## src/rtl/gpio_debounce.sv

```systemverilog
// Synchronise and debounce WIDTH slide-switch inputs; per-bit clean level,
// rise/fall strobes and a write-1-to-clear sticky change flag.
module gpio_debounce #(
    parameter int WIDTH         = 16,
    parameter int SYNC_STAGES   = 2,
    parameter int STABLE_CYCLES = 500000
) (
    input  logic             clk_i,
    input  logic             arst_n_i,
    input  logic [WIDTH-1:0] raw_i,
    input  logic [WIDTH-1:0] clr_i,
    output logic [WIDTH-1:0] db_o,
    output logic [WIDTH-1:0] rise_o,
    output logic [WIDTH-1:0] fall_o,
    output logic             chg_o,
    output logic [WIDTH-1:0] sticky_o
);

    localparam int            CW   = $clog2(STABLE_CYCLES + 1);
    localparam logic [CW-1:0] TERM = CW'(STABLE_CYCLES - 1);

    logic [SYNC_STAGES-1:0][WIDTH-1:0] r_sync;
    logic [CW-1:0]                     r_cnt [WIDTH];
    logic [WIDTH-1:0]                  r_db;
    logic [WIDTH-1:0]                  r_rise;
    logic [WIDTH-1:0]                  r_fall;
    logic                              r_chg;
    logic [WIDTH-1:0]                  r_sticky;

    logic [WIDTH-1:0]                  w_sync;
    logic [WIDTH-1:0]                  w_upd;
    logic [CW-1:0]                     w_cnt_nxt [WIDTH];

    assign w_sync = r_sync[SYNC_STAGES-1];

    always_ff @(posedge clk_i or negedge arst_n_i) begin
        if (!arst_n_i) begin
            r_sync <= '0;
        end else begin
            r_sync <= {r_sync[SYNC_STAGES-2:0], raw_i};
        end
    end

    // A disagreeing sample advances the count; agreement drops any partial count.
    always_comb begin
        w_upd = '0;
        for (int i = 0; i < WIDTH; i++) begin
            w_cnt_nxt[i] = '0;
            if (w_sync[i] != r_db[i]) begin
                if (r_cnt[i] == TERM) begin
                    w_upd[i] = 1'b1;
                end else begin
                    w_cnt_nxt[i] = r_cnt[i] + CW'(1);
                end
            end
        end
    end

    always_ff @(posedge clk_i or negedge arst_n_i) begin
        if (!arst_n_i) begin
            for (int i = 0; i < WIDTH; i++) begin
                r_cnt[i] <= '0;
            end
            r_db     <= '0;
            r_rise   <= '0;
            r_fall   <= '0;
            r_chg    <= 1'b0;
            r_sticky <= '0;
        end else begin
            for (int i = 0; i < WIDTH; i++) begin
                r_cnt[i] <= w_cnt_nxt[i];
            end
            r_db     <= r_db ^ w_upd;
            r_rise   <= w_upd & w_sync;
            r_fall   <= w_upd & ~w_sync;
            r_chg    <= |w_upd;
            // A new strobe takes priority over a same-cycle clear.
            r_sticky <= (r_sticky & ~clr_i) | w_upd;
        end
    end

    assign db_o     = r_db;
    assign rise_o   = r_rise;
    assign fall_o   = r_fall;
    assign chg_o    = r_chg;
    assign sticky_o = r_sticky;

endmodule
```

## config.mk

```make
export PLATFORM = asap7
export DESIGN_NAME = gpio_debounce
export DESIGN_NICKNAME = d
export VERILOG_FILES = /design/src/rtl/gpio_debounce.sv
export SDC_FILE = /design/constraint.sdc
export NUM_CORES = 1
export LEC_CHECK = 0
export BUFFER_PORTS_ARGS = -buffer_cell BUFx2_ASAP7_75t_R
export CAP_MARGIN = 20
export CORE_AREA = 1 1 23.2 23.4
export CORNER = BC
export DETAILED_ROUTE_END_ITERATION = 12
export DIE_AREA = 0 0 24.2 24.4
export PLACE_DENSITY = 0.76
export SYNTH_ARGS = -nofsm -noshare
export SYNTH_HDL_FRONTEND = slang
export SYNTH_SLANG_ARGS = --single-unit
```

## constraint.sdc

```tcl
# times in ps, capacitances in fF
create_clock -name clk_i -period 290 [get_ports clk_i]
set_input_delay 29 -clock clk_i [delete_from_list [all_inputs] [get_ports clk_i]]
set_output_delay 29 -clock clk_i [all_outputs]
set_load 0.5 [all_outputs]
```

==> flow_metrics.py, run 1 <==
metrics = {
    "synth": {
        "syn_inst": 1691,
        "synth.distinct_cells": 29,
        "yosysSeqAreaShare_pct": 56.9,
        "synth-seq-cells": 401,
        "yosys_warnings": 1,
        "synthTopCellsByCount": "DFFASRHQNx1, AND3x1, INVx1",
        "synth.most_common_cell": "DFFASRHQNx1",
        "yosysTopAreaCellShare_pct": 56.9,
        "syn_area_per_cell_um2": 0.158,
        "synthArstFlopShare_pct": 100,
        "synth_area_um2": 267,
        "synth.area.top_cells": "DFFASRHQNx1, AND3x1, NAND2x1",
        "ys.flop_type": "DFFASRHQNx1",
        "yosysTopAreaCell": "DFFASRHQNx1",
    },
    "clocking": {
        "cts_sinks": 401,
        "cts-root-buf": "BUFx8",
        "cts_buffer_depth": 3,
        "insertion_delay_ps": 70,
        "clk_pin_slew_ps": 16,
        "htreeDepth": 1,
        "tritoncts": "done",
        "cts-buffers-inserted": 21,
    },
    "place": {
        "dpl.hpwl_um": 2960,
        "place_congestion": 0.545,
        "port_buffers": 98,
    },
    "worst_setup_path": {
        "max_stage_delay_ps": 55,
        "crit_chain": "OR5x1, OR4x1, OR4x1, OR3x1, XOR2x2, AND2x2",
        "crit_family": "simple AND/OR/NAND/NOR gates",
        "critical_path_buf_inv_count": 0,
        "cp_max_fo": 6,
        "crit_cells": 6,
        "slowest_stage": "DFFASRHQNx1",
        "worstSetupEndpointType": "flip-flop",
        "reg2reg_slack_ps": 19,
        "required_ps": 344,
        "cp-start-kind": "flip-flop",
        "reg2reg_depth": 6,
        "criticalPathCategory": "flip-flop to flip-flop",
        "crit_top_cell": "OR4x1",
        "crit_arrival_ps": 324,
    },
    "flow_run": {
        "max-cap-violations": 0,
    },
    "sta": {
        "timing.fmax_mhz": 3700,
        "finalSetupTns_ps": 0,
        "final.min_clock_period_ps": 271,
        "setup_viol": 0,
        "hold_viol": 0,
        "slew_violations": 0,
        "holdWs_ps": 4.76,
        "tightest_slew_ps": 190,
        "skew_ps": 7.86,
        "post-route-period-util_pct": 93.3,
        "rsz0062_at_grt": "no",
        "relSlewSlack_pct": 40.5,
    },
    "drt": {
        "drc": 0,
        "post_drt_wl_per_cell_um": 1.74,
        "drtIter0Drc": 525,
        "drt-pass1-iter-count": 4,
        "wirelength_um": 4380,
        "ant_nets": 0,
        "vias_per_cell": 6.85,
        "vias": 17200,
    },
    "finish": {
        "num_antenna_cells": 0,
        "drive_gt1_share_pct": 22.4,
        "area_growth_pct": 17.9,
        "layout.nets": 2372,
    },
    "min_path": {
        "hp-class": "primary input to flip-flop",
        "hold_depth": 5,
    },
    "pwr": {
        "leakage_nw": 140,
        "ir_worst_vdd_v": 0.00557,
        "p_switching_w": 0.000917,
        "power.share.combinational_pct": 8.3,
        "internal_power_w": 0.00203,
        "swShare_pct": 31.1,
        "seqPwrFrac_pct": 42.9,
        "p_per_area_mw_per_mm2": 9350,
        "finalPower_w": 0.00294,
        "p_clk_share_pct": 48.8,
    },
    "floorplan": {
        "start_util_pct": 54.5,
        "die_h_um": 24.4,
        "io_pins": 99,
        "die_w_um": 24.2,
        "core_area_um2": 490,
        "fp.dieArea_um2": 590,
        "row_count": 82,
    },
    "global_route": {
        "grt-busiest-layer": "M2",
        "grt-ovfl-total": 0,
        "grt_pass1_vias": 16100,
        "gr-usage-m2_pct": 21.5,
        "grt_max_degree": 89,
        "use_m4_pct": 1.71,
        "grtUsageTotal_pct": 8.98,
        "grt_pass1_wl_um": 7360,
        "grtUsagem3_pct": 19.5,
    },
    "status": {
        "status": "finished clean",
    },
}
[per-layer routing]
layer  share of wire, %  vias to the layer above  wire, um
M1                    -                     6557         -
M2                   38                     9809      1660
M3                   53                      787      2310
M4                  7.8                       89       340
M5                  1.8                        0        80
M6                    0                        0         0
M7                    0                        -         0
[power groups by stage]
| stage | combinational [W] | sequential, W | clock (W) |
|---|---|---|---|
| 3_5_place_dp | 0.000205 | 0.00130 | 0 |
| 4_1_cts | 0.000242 | 0.00127 | 0.00146 |
| 2_1_floorplan | 0.000140 | 0.00129 | 0 |
| 5_1_grt | 0.000261 | 0.00126 | 0.00151 |
| 6_report | 0.000245 | 0.00126 | 0.00144 |
| 3_3_place_gp | 0.000204 | 0.00129 | 0 |
[worst min-delay path, cell delays in order]
cell and delay (ps):
BUFx2 10, BUFx2 12, BUFx2 12, BUFx2 12, BUFx2 12
[timing repair]
action | 4_1_cts | 5_1_grt
hold buffers | 124 | 0
endpoints found under the hold margin | 126 | 0
setup buffers | 0 | 0
[path summary, 6_finish.rpt]
| path | startpoint | to |
|---|---|---|
| worst max register to register | r_cnt[57] | r_cnt[75] |
| worst min-delay path | raw_i[8] | r_sync[8] |
| max in group asynchronous | arst_n_i | fall_o[11] |
| min in group asynchronous | arst_n_i | w_sync[8] |
| worst max-delay path | r_cnt[57] | r_cnt[75] |
| worst min register to register | r_sync[14] | w_sync[14] |
[cells in the final DEF, fill, tap and decap left out, drive strengths merged, types with 58 or more instances in the layout]
master     count
OR3          122
OR2           79
TIEHI        401
NAND2        193
INV          219
AND2          63
DFFASRHQN    401
OAI21         58
BUF          273
AND3         271
[sequential cells by signal, summed over array words and instances, names as in the netlist]
register,cells
r_cnt,304
db_o,16
fall_o,16
r_sync,16
rise_o,16
sticky_o,16
w_sync,16
chg_o,1
[final cells by class]
| type | instances | area, um^2 |
|---|---|---|
| tie cells | 401 | 17.5 |
| repair buffers | 249 | 19.1 |
| multi-input cells | 1057 | 104 |
| well taps | 164 | 4.78 |
| fillers | 2412 | 175 |
| flip-flops and latches | 401 | 152 |
| clock inverters | 13 | 1.36 |
| clock buffers | 24 | 6.94 |
| inverters | 207 | 9.05 |
[logic make-up (layout without fill, tap and decap cells)]
kind of cell	count (synthesis)	after routing	synth area share [%]
AO/OA/AOI/OAI	100	100	4.38
XOR/XNOR	78	78	4.70
buffers and inverters	232	493	4.07
flip-flops	401	401	56.9
other	1	401	0.0164
AND/OR/NAND/NOR	879	879	29.9
[metrics by stage]
step / util, % / area, um^2 / worst slack (ps) / instances
finish: 64.2 / 315 / 19.5 / 2516
global route: 64.2 / 315 / 12.7 / 2516
CTS: 64.2 / 315 / 21.0 / 2516
detailed placement: 60.7 / 297 / 26.6 / 2355
global placement: 60.7 / 297 / 29.0 / 2355
floorplan: - / 285 / 22.0 / 2091
Note: power is estimated with default switching activity, not from simulation.
==> run 2, diff against run 1 <==
--- a/config.mk
+++ b/config.mk
@@ -11,7 +11,7 @@
 export CORNER = BC
 export DETAILED_ROUTE_END_ITERATION = 12
 export DIE_AREA = 0 0 24.2 24.4
-export PLACE_DENSITY = 0.76
+export PLACE_DENSITY = 0.79
 export SYNTH_ARGS = -nofsm -noshare
 export SYNTH_HDL_FRONTEND = slang
 export SYNTH_SLANG_ARGS = --single-unit
==> constraint.sdc (replaced) <==
# times in ps, capacitances in fF
create_clock -name clk_i -period 230 [get_ports clk_i]
set_input_delay 23 -clock clk_i [delete_from_list [all_inputs] [get_ports clk_i]]
set_output_delay 23 -clock clk_i [all_outputs]
set_load 0.5 [all_outputs]
==> run 2 against run 1 <==
Net effect:
- largest power group unchanged
- the flow now finishes with violations (negative setup slack)
- die area did not move
- critical endpoint is now r_cnt[244]
- first-iteration DRC count fell by 11%
- setup slack got worse by 20 ps
==> flow_metrics.py, run 2 (synthesis gave the netlist of run 1 again) <==
metrics = {
    "clocking": {
        "cts_sinks": 401,
        "cts-root-buf": "BUFx8",
        "clk_pin_slew_ps": 20,
        "htreeDepth": 1,
        "insertion_delay_ps": 73,
        "cts_buffer_depth": 3,
        "cts-buffers-inserted": 22,
        "tritoncts": "done",
    },
    "worst_setup_path": {
        "required_ps": 286,
        "criticalPathCategory": "flip-flop to flip-flop",
        "crit_arrival_ps": 287,
        "cp-start-kind": "flip-flop",
        "cp_max_fo": 4,
        "worstSetupEndpointType": "flip-flop",
    },
    "finish": {
        "fillCellCount": 2347,
        "largest_register": "r_cnt",
        "layout.nets": 2575,
        "num_antenna_cells": 0,
        "area_growth_pct": 25.1,
        "final_cell_mix": "DFFASRHQNx1, TIEHIx1, AND3x1, BUFx2, INVx1",
        "largest_reg_flops": 304,
        "drive_gt1_share_pct": 28.9,
    },
    "status": {
        "violations": "negative setup slack",
        "status": "finished, violations left",
    },
    "place": {
        "place_congestion": 0.548,
        "dp_slack_ps": -0.384,
        "port_buffers": 98,
        "dpl.hpwl_um": 3260,
    },
    "pwr": {
        "ir_worst_vdd_v": 0.00751,
        "p_per_area_mw_per_mm2": 12000,
        "leakage_nw": 168,
    },
    "global_route": {
        "grt_max_degree": 76,
        "grt-ovfl-total": 0,
        "grt_pass1_wl_um": 7850,
        "grtUsageTotal_pct": 9.64,
        "grt_pass1_vias": 17300,
    },
    "drt": {
        "drt-pass1-iter-count": 4,
        "ant_nets": 0,
        "post_drt_wl_per_cell_um": 1.73,
        "top_layer_used": "M5",
        "wirelength_um": 4700,
        "drc": 0,
        "drtIter0Drc": 465,
        "vias_per_cell": 6.64,
        "vias": 18100,
        "wl_m4_um": 377,
        "wl_m3_um": 2530,
        "drt-m2-wl_um": 1690,
    },
    "floorplan": {
        "die_h_um": 24.4,
        "die_w_um": 24.2,
        "start_util_pct": 54.5,
        "io_pins": 99,
        "fp.dieArea_um2": 590,
        "row_count": 82,
        "core_area_um2": 490,
    },
    "sta": {
        "tightest_slew_ps": 165,
        "setup_slack_ps": -0.843,
        "slew_violations": 0,
        "timing.fmax_mhz": 4330,
        "holdWs_ps": 2.33,
        "rsz0062_at_grt": "yes",
        "relSlewSlack_pct": 48.5,
        "post-route-period-util_pct": 100,
        "hold_viol": 0,
        "setup_viol": 1,
        "skew_ps": 9.34,
        "final.min_clock_period_ps": 231,
    },
    "flow_run": {
        "max-cap-violations": 0,
    },
    "min_path": {
        "hp-class": "primary input to flip-flop",
    },
}
==> run 2: worst max-delay path: stages (launching register included) <==
cell and delay, ps:
DFFASRHQNx1 45, OR5x1 38, OR4x1 30, OR3x2 28, OR4x1 32, XOR2x2 27, AND2x2 14
==> run 2: area by class of cell <==
class	count	area, um^2	share of cell area, %
Timing Repair Buffer	451	36.5	10.9
Clock inverter	9	1.01	0.301
Inverter	207	9.05	2.71
Sequential cell	401	152	45.5
Tie cell	401	17.5	5.25
Clock buffer	31	8.75	2.62
Tap cell	164	4.78	1.43
Multi-Input combinational cell	1057	104	31.2
==> run 2: worst paths after layout <==
path                                    end  cells after the start       start  slack (ps)
worst min register to register    w_sync[1]                      1   r_sync[1]          28
max in group asynchronous         fall_o[0]                      5    arst_n_i         157
min in group asynchronous        r_cnt[259]                      5    arst_n_i          12
worst max-delay path             r_cnt[244]                      6  r_cnt[232]        -0.8
worst min-delay path            sticky_o[1]                      6    clr_i[1]           2
worst max register to register   r_cnt[244]                      6  r_cnt[232]        -0.8
==> run 2: layer usage <==
layer	global-route usage, %	vias to the layer above
M7	0	-
M6	0	0
M5	1.61	0
M4	1.35	83
M3	21.6	882
M2	22.4	10100
M1	-	6964
==> run 2: what timing repair did <==
action                                  CTS  global route
setup buffers                             5            14
endpoints found under the setup margin    5            18
pin swaps                                 7            16
hold buffers                            142             0
hold endpoints to repair                110             0
==> run 2: where the power goes <==
part / internal, W / switching (W)
sequential: 0.00155 / 0.0000236
clock: 0.00110 / 0.000937
combinational: 0.000154 / 0.000224
total: 0.00281 / 0.00119
==> run 2: per-stage QoR <==
stage          area [um^2]  total power (W)  utilization, %  TNS, ps  cells
6_report               334          0.00399            68.1   -0.843   2721
5_1_grt                334          0.00412            68.1    -21.6   2721
4_1_cts                333          0.00401            67.8    -8.24   2707
3_5_place_dp           312          0.00194            63.6   -0.384   2520
3_3_place_gp           312          0.00193            63.6        0   2520
2_1_floorplan          285          0.00181               -     -566   2091
==> run 3, diff against run 2 <==
--- a/config.mk
+++ b/config.mk
@@ -7,11 +7,11 @@
 export LEC_CHECK = 0
 export BUFFER_PORTS_ARGS = -buffer_cell BUFx2_ASAP7_75t_R
 export CAP_MARGIN = 20
-export CORE_AREA = 1 1 23.2 23.4
+export CORE_AREA = 1 1 25.8 21.1
 export CORNER = BC
 export DETAILED_ROUTE_END_ITERATION = 12
-export DIE_AREA = 0 0 24.2 24.4
-export PLACE_DENSITY = 0.79
+export DIE_AREA = 0 0 26.8 22.1
+export PLACE_DENSITY = 0.77
 export SYNTH_ARGS = -nofsm -noshare
 export SYNTH_HDL_FRONTEND = slang
 export SYNTH_SLANG_ARGS = --single-unit
==> run 3 against run 2 <==
Net effect:
- the run now ends clean
- non-clock buffer count decreased by 9
- wire length decreased by 1.1%
- clock power decreased by 5%
- sequential share of layout area increased by 0.30 points
- via count increased by 1.4%
- critical path type unchanged
- sequential power about the same
- largest cell class unchanged
- combinational power decreased by 2%
==> flow_metrics.py, run 3 (synthesis gave the netlist of run 1 again) <==
metrics = {
    "sta": {
        "tightest_slew_ps": 134,
        "skew_ps": 7.79,
        "timing.fmax_mhz": 4360,
        "holdWs_ps": 2.66,
        "final.min_clock_period_ps": 229,
        "relSlewSlack_pct": 58.3,
        "hold_viol": 0,
        "rsz0062_at_grt": "yes",
        "setup_viol": 0,
        "post-route-period-util_pct": 99.7,
        "slew_violations": 0,
        "setup_slack_ps": 0.737,
    },
    "drt": {
        "wirelength_um": 4640,
        "ant_nets": 0,
        "vias": 18300,
        "vias_per_cell": 6.80,
        "drt-pass1-iter-count": 4,
        "post_drt_wl_per_cell_um": 1.72,
        "drc": 0,
        "drtIter0Drc": 489,
    },
    "clocking": {
        "htreeDepth": 1,
        "cts-root-buf": "BUFx8",
        "insertion_delay_ps": 71,
        "tritoncts": "done",
        "cts_buffer_depth": 3,
        "clk_pin_slew_ps": 18,
        "cts_sinks": 401,
        "cts-buffers-inserted": 21,
    },
    "floorplan": {
        "row_count": 74,
        "die_h_um": 22.1,
        "start_util_pct": 54.0,
        "fp.dieArea_um2": 592,
        "io_pins": 99,
        "die_w_um": 26.8,
        "core_area_um2": 494,
    },
    "global_route": {
        "grt_pass1_vias": 17000,
        "grtUsageTotal_pct": 9.39,
        "grt_max_degree": 57,
        "grt_pass1_wl_um": 7770,
        "grt-ovfl-total": 0,
    },
    "finish": {
        "largest_register": "r_cnt",
        "final_util_pct": 67.2,
        "largest_reg_flops": 304,
        "drive_gt1_share_pct": 28.6,
        "layout.nets": 2565,
        "stdcell_area_um2": 332,
        "area_growth_pct": 24.3,
        "num_antenna_cells": 0,
        "final_cell_mix": "DFFASRHQNx1, TIEHIx1, AND3x1, BUFx2, INVx1",
    },
    "worst_setup_path": {
        "criticalPathCategory": "flip-flop to flip-flop",
        "required_ps": 286,
        "crit_chain": "OR5x1, OR4x1, OR4x1, OR3x2, OAI21x1, AND4x1",
        "slowest_stage": "DFFASRHQNx1",
        "crit_top_cell": "OR4x1",
        "cp_max_fo": 5,
        "worstSetupEndpointType": "flip-flop",
        "crit_arrival_ps": 285,
        "max_stage_delay_ps": 45,
        "cp-start-kind": "flip-flop",
    },
    "pwr": {
        "p_per_area_mw_per_mm2": 11700,
        "ir_worst_vdd_v": 0.00589,
        "leakage_nw": 166,
        "finalPower_w": 0.00389,
    },
    "place": {
        "dpl.hpwl_um": 3200,
        "port_buffers": 98,
        "dp_slack_ps": -7.31,
        "place_congestion": 0.566,
        "placed_cell_area_um2": 311,
    },
    "flow_run": {
        "max-cap-violations": 0,
    },
    "min_path": {
        "hp-class": "primary input to flip-flop",
    },
    "status": {
        "status": "finished clean",
    },
}
-- run 3: cell count changes in the layout (fill, tap and decap cells not counted), sizes merged --
cell,delta
BUF,-7
INV,-5
-- run 3: critical path: cells and delay by family, from the launching register on --
kind	cells	cell delay [ps]
DFF	1	45
and+or+nand+nor	5	161
AOI/OAI and AO/OA	1	10
-- run 3: area by class of cell --
cell class                 instances  area [um^2]
fill                            2327          162
sequential                       401          152
multi-input combinational       1057          104
timing repair buffer             442         35.6
tie                              401         17.5
inverter                         207         9.05
clock buffer                      33         8.43
tap                              148         4.32
clock inverter                     4        0.656
-- run 3: worst paths after layout --
kind | slack [ps] | end | cells after the start | startpoint
setup / recovery | 0.7 | r_cnt[94] | 6 | r_cnt[80]
hold / removal | 3 | sticky_o[1] | 6 | clr_i[1]
setup reg to reg | 0.7 | r_cnt[94] | 6 | r_cnt[80]
hold reg to reg | 27 | w_sync[6] | 1 | r_sync[6]
max in group asynchronous | 124 | r_cnt[127] | 6 | arst_n_i
min in group asynchronous | 10 | r_sync[3] | 5 | arst_n_i
-- run 3: timing repair --
action | CTS | global route
gates resized for setup | 0 | 3
setup buffers | 4 | 16
setup endpoints to repair | 3 | 21
endpoints found under the hold margin | 268 | 2
pin swaps | 4 | 25
hold buffers | 136 | 1
-- run 3: stage by stage --
step | TNS (ps) | instances
after floorplan | -566 | 2091
final | 0 | 2693
after detailed placement | -7.31 | 2499
after global placement | -4.36 | 2499
after global routing | -26.2 | 2693
after CTS | -4.26 | 2676
-- run 3: power by group --
part           internal (W)  total (W)  switching [W]
Clock               0.00104    0.00194       0.000907
Combinational      0.000150   0.000372       0.000222
Sequential          0.00155    0.00157      0.0000239
Total               0.00274    0.00389        0.00115
-- run 3: layer usage --
| layer | part of all wire [%] | GRT usage, % | wire [um] |
|---|---|---|---|
| M7 | 0 | 0 | 0 |
| M6 | 0 | 0 | 0 |
| M5 | 2.3 | 1.39 | 108 |
| M4 | 7.7 | 1.30 | 356 |
| M3 | 52 | 20.2 | 2410 |
| M2 | 38 | 23.0 | 1770 |
